[src/rtl/intr_arbiter.sv]
// External interrupt synchroniser, edge latch, mask/priority and req/ack/eret handshake to CP0.
// Build option: define INTR_LEVEL_TRIG_EN for level-triggered pending bits instead of rising-edge latching.
module intr_arbiter #(
  parameter int unsigned N_IRQ       = 2,
  parameter int unsigned ID_W        = 1,
  parameter int unsigned SYNC_STAGES = 2
) (
  input  logic             clk_gl,
  input  logic             rst,
  input  logic [N_IRQ-1:0] interrupt,
  input  logic [N_IRQ-1:0] irq_mask,
  input  logic             int_en,
  input  logic             int_ack,
  input  logic             eret,
  output logic             int_req,
  output logic [ID_W-1:0]  int_id,
  output logic             in_service,
  output logic [N_IRQ-1:0] pending
);

  localparam logic [1:0] IDLE    = 2'd0;
  localparam logic [1:0] REQ     = 2'd1;
  localparam logic [1:0] SERVICE = 2'd2;

  logic [SYNC_STAGES-1:0][N_IRQ-1:0] sync_q;
  logic [N_IRQ-1:0] sync;
  logic [N_IRQ-1:0] pending_d;
  logic [N_IRQ-1:0] elig;
  logic [1:0]       state;
  logic [1:0]       state_d;
  logic [ID_W-1:0]  id_d;
  logic [ID_W-1:0]  sel;
  logic             take;

  // Input synchronisers
  always_ff @(posedge clk_gl or negedge rst) begin
    if (!rst) begin
      sync_q <= '0;
    end else begin
      sync_q[0] <= interrupt;
      for (int s = 1; s < SYNC_STAGES; s++) begin
        sync_q[s] <= sync_q[s-1];
      end
    end
  end

  assign sync = sync_q[SYNC_STAGES-1];
  assign take = (state == REQ) && int_ack;

`ifdef INTR_LEVEL_TRIG_EN
  assign pending_d = sync;
`else
  logic [N_IRQ-1:0]     prev;
  logic [N_IRQ-1:0]     rise;
  logic [N_IRQ-1:0]     clr;
  logic [SYNC_STAGES:0] warm;

  // Edge history; warm holds off edge detection until prev holds a real post-reset sample,
  // so lines already high at reset release are not mistaken for new edges.
  always_ff @(posedge clk_gl or negedge rst) begin
    if (!rst) begin
      prev <= '0;
      warm <= '0;
    end else begin
      prev <= sync;
      warm <= {warm[SYNC_STAGES-1:0], 1'b1};
    end
  end

  assign rise      = warm[SYNC_STAGES] ? (sync & ~prev) : '0;
  assign clr       = take ? (N_IRQ'(1) << int_id) : '0;
  // Set after clear: a new edge in the ack cycle is never lost
  assign pending_d = (pending & ~clr) | rise;
`endif

  assign elig = pending & ~irq_mask;

  // Lowest eligible index wins
  always_comb begin
    sel = '0;
    for (int i = int'(N_IRQ) - 1; i >= 0; i--) begin
      if (elig[i]) sel = ID_W'(i);
    end
  end

  always_comb begin
    state_d = state;
    id_d    = int_id;
    case (state)
      IDLE: begin
        if (int_en && (|elig)) begin
          state_d = REQ;
          id_d    = sel;
        end
      end
      REQ: begin
        if (int_ack)                       state_d = SERVICE;
        else if (!int_en || !elig[int_id]) state_d = IDLE;
      end
      SERVICE: begin
        if (eret) state_d = IDLE;
      end
      default: state_d = IDLE;
    endcase
  end

  always_ff @(posedge clk_gl or negedge rst) begin
    if (!rst) begin
      state      <= IDLE;
      int_id     <= '0;
      int_req    <= 1'b0;
      in_service <= 1'b0;
      pending    <= '0;
    end else begin
      state      <= state_d;
      int_id     <= id_d;
      int_req    <= (state_d == REQ);
      in_service <= (state_d == SERVICE);
      pending    <= pending_d;
    end
  end

endmodule

[config.mk]
export PLATFORM = ihp-sg13g2
export DESIGN_NAME = intr_arbiter
export DESIGN_NICKNAME = d
export VERILOG_FILES = /design/src/rtl/intr_arbiter.sv
export SDC_FILE = /design/constraint.sdc
export NUM_CORES = 1
export LEC_CHECK = 0
export BUFFER_PORTS_ARGS = -buffer_cell sg13g2_buf_2
export CAP_MARGIN = 15
export CORE_AREA = 22 22 85 88
export CTS_BUF_LIST = sg13g2_buf_16
export DETAILED_ROUTE_END_ITERATION = 8
export DIE_AREA = 0 0 107 110
export PLACE_DENSITY = 0.52
export SYNTH_ARGS = -nofsm -noshare
export SYNTH_HDL_FRONTEND = slang
export SYNTH_SLANG_ARGS = --single-unit
[constraint.sdc]
create_clock -name clk_gl -period 0.92 [get_ports clk_gl]
set_clock_uncertainty 0.2 [all_clocks]
set_input_delay 0.138 -clock clk_gl [delete_from_list [all_inputs] [get_ports clk_gl]]
set_output_delay 0.138 -clock clk_gl [all_outputs]
set_load 0.1 [all_outputs]
==> results of run 1 <==
==> sequential cells by signal (all words and copies together) (netlist names) <==
register,flops
warm,3
pending,2
prev,2
state,2
sync,2
sync_q,2
int_id,1
==> report_power, final <==
group / switching [mW] / internal, mW
clock network: 0.168 / 0.478
logic: 0.406 / 0.155
registers: 0.0512 / 0.966
total: 0.625 / 1.60
==> through the flow <==
stage | cell area, sq um | setup slack, ns | util (%) | cells | power [mW]
2_1_floorplan | 907 | -0.0511 | - | 37 | 1.44
3_3_place_gp | 1050 | 0.0785 | 26.0 | 51 | 1.57
3_5_place_dp | 1050 | 0.0468 | 26.0 | 51 | 1.58
4_1_cts | 1290 | 0.0250 | 31.9 | 61 | 2.25
5_1_grt | 1300 | 0.000255 | 32.1 | 62 | 2.30
6_report | 1300 | 0.0378 | 32.1 | 62 | 2.22
==> per-layer routing <==
| layer | GRT usage, % | wire length (um) | vias to the layer above |
|---|---|---|---|
| Metal1 | - | - | 186 |
| Metal3 | 3.34 | 656 | 0 |
| Metal5 | 0 | 0 | - |
| Metal4 | 0 | 0 | 0 |
| Metal2 | 5.11 | 831 | 132 |
==> synth_stat cells <==
library cell   n  area share (%)
nand2b_1       1             1.0
a22oi_1        2             2.4
nor2_1         2             1.6
nor2b_2        1             1.4
o21ai_1        5             5.1
nand3b_1       3             4.3
nor2b_1        2             2.0
nand2_1        3             2.4
tiehi          1            0.81
a21oi_1        1             1.0
inv_1          2             1.2
dfrbpq_1      14              77
==> worst max path at each step <==
stage	start	to	depth (start not counted)
final	int_id$_DFFE_PN0P_	int_id	1
after global routing	state[1]$_DFF_PN0_	pending[0]$_DFF_PN0_	3
after CTS	int_id$_DFFE_PN0P_	int_id	1
after detailed placement	int_ack	pending[0]$_DFF_PN0_	4
after global placement	int_ack	pending[0]$_DFF_PN0_	4
after floorplan	state[0]$_DFF_PN0_	pending[0]$_DFF_PN0_	3
==> what timing repair did <==
action | in CTS | in global routing
setup endpoints to repair | 0 | 2
setup buffers | 0 | 1
hold endpoints to repair | 7 | 0
resized for setup | 0 | 0
hold buffers | 6 | 0
==> kinds of logic (layout without fill, tap and decap cells) <==
group | after synthesis | after routing
buf+inv | 2 | 27
flops | 14 | 14
simple gates | 12 | 12
other cells | 1 | 1
compound gates | 8 | 8
==> layout make-up <==
| cell class | count | area, sq um | area share [%] |
|---|---|---|---|
| Sequential cell | 14 | 695 | 53.6 |
| Timing Repair Buffer | 21 | 247 | 19.0 |
| Multi-Input combinational cell | 20 | 194 | 15.0 |
| Clock buffer | 3 | 136 | 10.5 |
| Inverter | 2 | 10.9 | 0.840 |
| Tie cell | 1 | 7.26 | 0.560 |
| Clock inverter | 1 | 5.44 | 0.420 |
==> run_results.csv, run 1 <==
group,metric,value,unit
outcome,status,"complete, but fails checks",
outcome,violations,"hold timing",
critical_path,path_buf_inv,1,
placed_design,gp_congestion,0.479,
critical_path,cp_slowest_cell,"buf_2",
critical_path,ff2ff_path_depth,3,
critical_path,critPathRequiredTime,0.58,ns
grt,grt_pass1_wl,2360,um
critical_path,critPathCaptureType,"output port",
sta,finalMaxSlewViolations,0,
worst_hold_path,hold_class,"flip-flop to flip-flop",
sta,finalCritPeriodShare,95.9,%
worst_hold_path,whs_path_depth,0,
critical_path,critPathTopFamily,"buffers and inverters",
sta,hold_ws,-0.00283,ns
routing,vias,318,
worst_hold_path,hold_end,"warm[1]$_DFF_PN0_",
synthesis,yosys_warnings,1,
critical_path,worstPathArrival,0.54,ns
floorplanning,core_area,4040,sq um
worst_hold_path,hold_start,"warm[0]$_DFF_PN0_",
pwr,ir_drop,15000,uV
clock_network,clock_latency,0.12,ns
routing,drc,0,
routing,wl_per_cell,24.0,um
synthesis,synth_mux_area_share,0,%
synthesis,ys_ff_latch,14,
routing,viasPerCell,5.13,
routing,drt_wl_total,1490,um
finish,antenna_cells,0,
sta,fmax,1130,MHz
clock_network,cts_made_buffers,3,
sta,hold_violations,2,
routing,drt_iter0_drc,2,
synthesis,synth_compound_area_share,8.51,%
routing,ant_nets,0,
finish,area_growth,44.8,%
sta,rsz0062_at_grt,"false",
clock_network,ctsRootBufferMaster,"buf_16",
clock_network,clk_pin_slew_worst_paths,0.02,ns
grt,antenna_found_initial,0,
clock_network,htree_levels,1,
floorplanning,fp-row-count,17,
critical_path,crit_type,"flip-flop to output port",
grt,globalRouteOverflowTotal,0,
sta,setup_viol,0,
synthesis,yosysSeqAreaShare,76.7,%
synthesis,synth_cell_types,12,
synthesis,syn_inst,37,
pwr,pwr_density_cell,1720,nW/um^2
grt,grt_max_degree,9,
clock_network,cts_buffer_depth,2,
floorplanning,io_pins,14,
floorplanning,initial_utilization,22.1,%
synthesis,synth-xor-area-share,0,%
clock_network,tritoncts,"done",
clock_network,cts_sinks,14,
finish,layout_common_cells,"buf_2 (13), dfrbpq_1 (9), dlygate4sd3_1 (6)",
sta,max-slew-margin-rel,91.4,%
finish,nFillCells,271,
floorplanning,dieWidth,107,um
routing,firstDrtPassIters,4,
synthesis,postSynthAreaPerCell,24.2,sq um
grt,grt_use_total,2.07,%
sta,tightest_slew,0.216,ns
critical_path,r2r_start,"state[1]$_DFF_PN0_",
critical_path,r2r_setup_slack,0.06,ns
pwr,leakage,180,nW
critical_path,crit_fanout,5,
synthesis,synth_area,894,sq um
sta,min_period,0.882,ns
critical_path,startpoint_type,"flip-flop",
grt,grt_pass1_vias,356,
synthesis,yosys.area_share.simple,12.8,%
sta,drv_fanout,0,
placed_design,port_buffers,13,
floorplanning,die_area,11800,sq um
critical_path,slowest_delay,0.22,ns
floorplanning,tap_cells,0,
job,maxCapViolCount,0,
critical_path,crit_chain,"buf_2",
finish,final_common_cell,"buf_2",
floorplanning,die_h,110,um
finish,fin_nets,72,
sta,setup_tns,0,ns
synthesis,synth_comb_area_leader,"simple AND/OR/NAND/NOR gates",
synthesis,synth_nets,46,
finish,drive_above_1_share,38.7,%
critical_path,rr_endpoint,"pending[0]$_DFF_PN0_",
Note: power is estimated with default switching activity, not from simulation.
==> run 2, diff against run 1 <==
--- a/config.mk
+++ b/config.mk
@@ -8,7 +8,8 @@
 export BUFFER_PORTS_ARGS = -buffer_cell sg13g2_buf_2
 export CAP_MARGIN = 15
 export CORE_AREA = 22 22 85 88
-export CTS_BUF_LIST = sg13g2_buf_16
+export CTS_BUF_LIST = sg13g2_buf_4 sg13g2_buf_8 sg13g2_buf_16
+export CTS_CLUSTER_DIAMETER = 100
 export DETAILED_ROUTE_END_ITERATION = 8
 export DIE_AREA = 0 0 107 110
 export PLACE_DENSITY = 0.52
==> run 2 against run 1 <==
Net effect: the run still ends with hold timing unresolved; critical path depth did not move; clock power down 62%; critical path type unchanged; maximum frequency fell by 0.53%; worst setup slack worse by 0.0047 ns.
==> run_results.csv, run 2 (same netlist as run 1, synthesis figures left out) <==
group,metric,value,unit
critical_path,ff2ff_path_depth,3,
routing,drt_wl_total,1440,um
grt,grt_pass1_wl,2270,um
floorplanning,core_area,4040,sq um
sta,setup_tns,0,ns
floorplanning,die_area,11800,sq um
finish,layout_common_cells,"dfrbpq_1 (9), buf_2 (8), buf_4 (7)",
critical_path,critPathRequiredTime,0.58,ns
worst_hold_path,hold_class,"input pin to flip-flop",
clock_network,cts_hold_buffers,5,
finish,fin_util,30.3,%
sta,finalMaxSlewViolations,0,
critical_path,r2r_start,"state[1]$_DFF_PN0_",
pwr,switching_share,31.1,%
critical_path,crit_fanout,4,
routing,ant_nets,0,
grt,grt_use_total,1.91,%
clock_network,htree_levels,1,
routing,firstDrtPassIters,3,
grt,grt_pass1_vias,349,
sta,min_period,0.887,ns
pwr,ir_drop,12800,uV
finish,largest_reg_flops,3,
worst_hold_path,whs_path_depth,3,
floorplanning,tap_cells,0,
sta,finalCritPeriodShare,96.4,%
critical_path,path_buf_inv,1,
critical_path,cp_slowest_cell,"dfrbpq_2",
critical_path,endpoint,"int_req",
clock_network,cts_buffer_depth,2,
critical_path,crit_type,"flip-flop to output port",
sta,fmax,1130,MHz
critical_path,startpoint,"state[0]$_DFF_PN0_",
clock_network,tritoncts,"done",
clock_network,ctsRootBufferMaster,"buf_4",
pwr,leakage,183,nW
clock_network,cts_made_buffers,3,
floorplanning,initial_utilization,22.1,%
critical_path,startpoint_type,"flip-flop",
outcome,status,"complete, but fails checks",
routing,drt_iter0_drc,6,
critical_path,r2r_setup_slack,0.05,ns
finish,fin_nets,71,
routing,viasPerCell,5.08,
critical_path,worstPathArrival,0.55,ns
pwr,clockPowerShare,13.0,%
pwr,p_int,1.30,mW
grt,antenna_found_initial,0,
pwr,p_total,1.88,mW
job,maxCapViolCount,0,
floorplanning,fp-row-count,17,
critical_path,critPathTopFamily,"flip-flops",
finish,antenna_cells,0,
finish,drive_above_1_share,39.3,%
floorplanning,dieWidth,107,um
floorplanning,io_pins,14,
floorplanning,die_h,110,um
placed_design,gp_congestion,0.479,
critical_path,crit_chain,"buf_4",
routing,drc,0,
critical_path,cp.depth,1,
sta,setup_viol,0,
sta,hold_ws,-0.0568,ns
sta,max-slew-margin-rel,94.8,%
pwr,p_seq_share,54.1,%
routing,vias,310,
clock_network,cts_sinks,14,
critical_path,slowest_delay,0.21,ns
clock_network,clk_pin_slew_worst_paths,0.05,ns
sta,hold_violations,1,
routing,wl_per_cell,23.6,um
clock_network,clock_latency,0.17,ns
placed_design,port_buffers,13,
critical_path,critPathCaptureType,"output port",
finish,final_common_cell,"dfrbpq_1",
critical_path,rr_endpoint,"pending[1]$_DFF_PN0_",
sta,rsz0062_at_grt,"true",
sta,drv_fanout,0,
grt,grt_max_degree,9,
outcome,violations,"hold timing",
finish,top_register,"warm",
pwr,pwr_density_cell,1540,nW/um^2
pwr,switchingPower,587,uW
sta,tightest_slew,0.131,ns
finish,area_growth,36.7,%
grt,globalRouteOverflowTotal,0,
pwr,comb_power_share,32.8,%
## run 2: area by class of cell
type                       instances  area (sq um)
multi-input combinational         20           194
clock inverter                     1          5.44
inverter                           2          10.9
fill                             273          2820
tie                                1          7.26
timing repair buffer              20           267
clock buffer                       3          43.5
sequential                        14           695
## run 2: metrics by stage
stage	hold WS [ns]	instance area [sq um]	setup WS, ns	std cells
final	-0.0568	1220	0.0331	61
after global placement	-0.0156	1050	0.0785	51
after CTS	-0.0617	1210	0.00936	60
after global routing	-0.0536	1220	-0.00787	61
after floorplan	-0.0298	907	-0.0511	37
after detailed placement	-0.0158	1050	0.0468	51
## run 2: power by group through the flow
stage               Sequential, mW  Combinational (mW)  Clock [mW]
floorplan                     1.32               0.124           0
global placement              1.02               0.546           0
detailed placement            1.02               0.551           0
CTS                           1.02               0.605       0.252
global route                  1.04               0.649       0.269
finish                        1.02               0.619       0.245
## run 2: worst min path at each step
stage	startpoint	end
floorplan	interrupt[0]	sync_q[0]$_DFF_PN0_
global placement	sync_q[1]$_DFF_PN0_	sync[1]$_DFF_PN0_
detailed placement	sync_q[0]$_DFF_PN0_	sync[0]$_DFF_PN0_
CTS	int_en	state[0]$_DFF_PN0_
global route	int_en	state[0]$_DFF_PN0_
finish	int_en	state[0]$_DFF_PN0_
## run 2: repair_timing
action | CTS | global route
setup buffers | 0 | 1
pin swaps | 0 | 0
resized for setup | 5 | 1
setup endpoints to repair | 5 | 3
hold endpoints to repair | 7 | 1
## run 2: routing by layer
metal	share of wire [%]	track usage [%]	up-vias	routed length [um]
Metal4	0	0	0	0
Metal3	44	3.18	0	635
Metal2	56	4.62	128	802
Metal1	-	-	182	-
Metal5	0	0	-	0
==> run 3, diff against run 2 <==
--- a/config.mk
+++ b/config.mk
@@ -12,7 +12,7 @@
 export CTS_CLUSTER_DIAMETER = 100
 export DETAILED_ROUTE_END_ITERATION = 8
 export DIE_AREA = 0 0 107 110
-export PLACE_DENSITY = 0.52
+export PLACE_DENSITY = 0.49
 export SYNTH_ARGS = -nofsm -noshare
 export SYNTH_HDL_FRONTEND = slang
 export SYNTH_SLANG_ARGS = --single-unit
==> run 3 against run 2 <==
Net effect: the run still ends with hold timing unresolved; critical path depth is the same; critical path type unchanged; first-iteration DRC count grew to 3.7 times the previous value; via count increased by 2.6%; highest routed layer is now Metal4; core utilization grew 0.13 points.
==> run_results.csv, run 3 (same netlist as run 1, synthesis figures left out) <==
group,metric,value,unit
grt,grt_pass1_vias,364,
worst_hold_path,hold_class,"input pin to flip-flop",
routing,drc,0,
critical_path,slowest_delay,0.21,ns
finish,largest_reg_flops,3,
sta,drv_fanout,0,
pwr,leakage,183,nW
sta,setup_viol,0,
grt,grt_pass1_wl,2220,um
critical_path,rr_endpoint,"pending[0]$_DFF_PN0_",
critical_path,r2r_start,"state[1]$_DFF_PN0_",
routing,vias,318,
job,maxCapViolCount,0,
outcome,status,"complete, but fails checks",
clock_network,htree_levels,1,
floorplanning,initial_utilization,22.1,%
floorplanning,tap_cells,0,
routing,drt_wl_total,1410,um
finish,final_common_cell,"dfrbpq_1",
placed_design,dp_cells,51,
pwr,pwr_density_cell,1530,nW/um^2
pwr,ir_drop,8960,uV
routing,wl_per_cell,23.1,um
critical_path,path_buf_inv,1,
clock_network,cts_sinks,14,
sta,max-slew-margin-rel,95.0,%
pwr,p_seq_share,54.1,%
critical_path,worstPathArrival,0.55,ns
routing,ant_nets,0,
sta,finalMaxSlewViolations,0,
critical_path,crit_chain,"buf_4",
finish,regArea,695,sq um
critical_path,critPathCaptureType,"output port",
placed_design,hpwl,1080,um
clock_network,cts_buffer_depth,2,
sta,tightest_slew,0.125,ns
finish,fin_area,1230,sq um
clock_network,cts_made_buffers,3,
sta,fmax,1120,MHz
critical_path,critPathRequiredTime,0.58,ns
outcome,violations,"hold timing",
critical_path,crit_type,"flip-flop to output port",
grt,grt_max_degree,9,
pwr,switchingPower,586,uW
finish,area_growth,37.3,%
placed_design,port_buffers,13,
floorplanning,core_area,4040,sq um
finish,top_register,"warm",
pwr,comb_power_share,32.9,%
floorplanning,die_h,110,um
placed_design,gp_congestion,0.476,
placed_design,placed_area,1050,sq um
clock_network,clk_pin_slew_worst_paths,0.05,ns
finish,post_layout_nonfiller_instances,61,
floorplanning,io_pins,14,
grt,grt_use_total,1.84,%
pwr,clockPowerShare,13.0,%
finish,layout_common_cells,"dfrbpq_1 (9), buf_2 (8), buf_4 (7)",
finish,drive_above_1_share,41.0,%
grt,antenna_found_initial,0,
grt,globalRouteOverflowTotal,0,
sta,hold_violations,3,
critical_path,endpoint,"int_id",
finish,nFillCells,271,
clock_network,clock_latency,0.17,ns
sta,min_period,0.893,ns
critical_path,startpoint,"int_id$_DFFE_PN0P_",
critical_path,cp.depth,1,
sta,hold_ws,-0.0703,ns
critical_path,critPathTopFamily,"flip-flops",
sta,rsz0062_at_grt,"false",
critical_path,r2r_setup_slack,0.06,ns
routing,firstDrtPassIters,2,
sta,finalCritPeriodShare,97.0,%
clock_network,tritoncts,"done",
critical_path,ff2ff_path_depth,3,
floorplanning,die_area,11800,sq um
routing,viasPerCell,5.21,
finish,fin_nets,71,
critical_path,crit_fanout,5,
finish,fin_util,30.4,%
clock_network,ctsRootBufferMaster,"buf_4",
finish,multi_input_area,200,sq um
floorplanning,dieWidth,107,um
pwr,p_int,1.30,mW
clock_network,cts_hold_buffers,5,
critical_path,cp_slowest_cell,"dfrbpq_2",
floorplanning,fp-row-count,17,
critical_path,startpoint_type,"flip-flop",
finish,antenna_cells,0,
pwr,switching_share,31.1,%
routing,drt_iter0_drc,22,
run 3: cell count changes in the layout (fill, tap and decap cells not counted):
| cell | delta |
|---|---|
| nand2b_2 | +1 |
| nand2b_1 | -1 |
run 3: power by group through the flow:
| stage | clock (mW) | combinational, mW | sequential (mW) |
|---|---|---|---|
| 2_1_floorplan | 0 | 0.124 | 1.32 |
| 3_3_place_gp | 0 | 0.548 | 1.02 |
| 3_5_place_dp | 0 | 0.548 | 1.02 |
| 4_1_cts | 0.251 | 0.601 | 1.02 |
| 5_1_grt | 0.272 | 0.646 | 1.03 |
| 6_report | 0.244 | 0.619 | 1.02 |
run 3: how the worst min path moves through the flow:
stage                             start                   to  slack (ns)  depth (start not counted)
floorplan                  interrupt[0]  sync_q[0]$_DFF_PN0_       -0.03                          0
global placement    sync_q[1]$_DFF_PN0_    sync[1]$_DFF_PN0_       -0.02                          0
detailed placement    warm[1]$_DFF_PN0_    warm[2]$_DFF_PN0_       -0.02                          0
CTS                              int_en   state[0]$_DFF_PN0_       -0.05                          3
global route                     int_en   state[0]$_DFF_PN0_       -0.07                          3
finish                           int_en   state[0]$_DFF_PN0_       -0.07                          3
run 3: repair_timing:
item,in CTS,in global routing
pin swaps,0,1
gates resized for setup,5,2
setup buffers,0,1
endpoints found under the setup margin,5,3
endpoints found under the hold margin,7,1
run 3: metal layers:
layer,wire [um],global-route usage (%),vias up
Metal5,0,0,-
Metal4,2,0,0
Metal3,738,3.69,2
Metal2,665,3.64,133
Metal1,-,-,183
run 3: layout make-up:
| cell class | instances | share of cell area, % |
|---|---|---|
| sequential | 14 | 56.6 |
| multi-input combinational | 20 | 16.2 |
| timing repair buffer | 20 | 21.7 |
| clock buffer | 3 | 3.55 |
| clock inverter | 1 | 0.443 |
| inverter | 2 | 0.886 |
| tie | 1 | 0.591 |
run 3: worst min-delay path, cell delays in order:
cell and delay (ns):
buf_2 0.06, nand2b_2 0.04, a21oi_1 0.04
run 3: per-stage QoR:
stage	hold WS, ns	worst slack (ns)	total power, mW	TNS (ns)
finish	-0.0703	0.0275	1.88	0
detailed placement	-0.0158	0.0709	1.57	0
global placement	-0.0153	0.0717	1.57	0
CTS	-0.0487	0.0168	1.87	0
floorplan	-0.0298	-0.0511	1.44	-0.179
global route	-0.0724	0.0000214	1.95	0
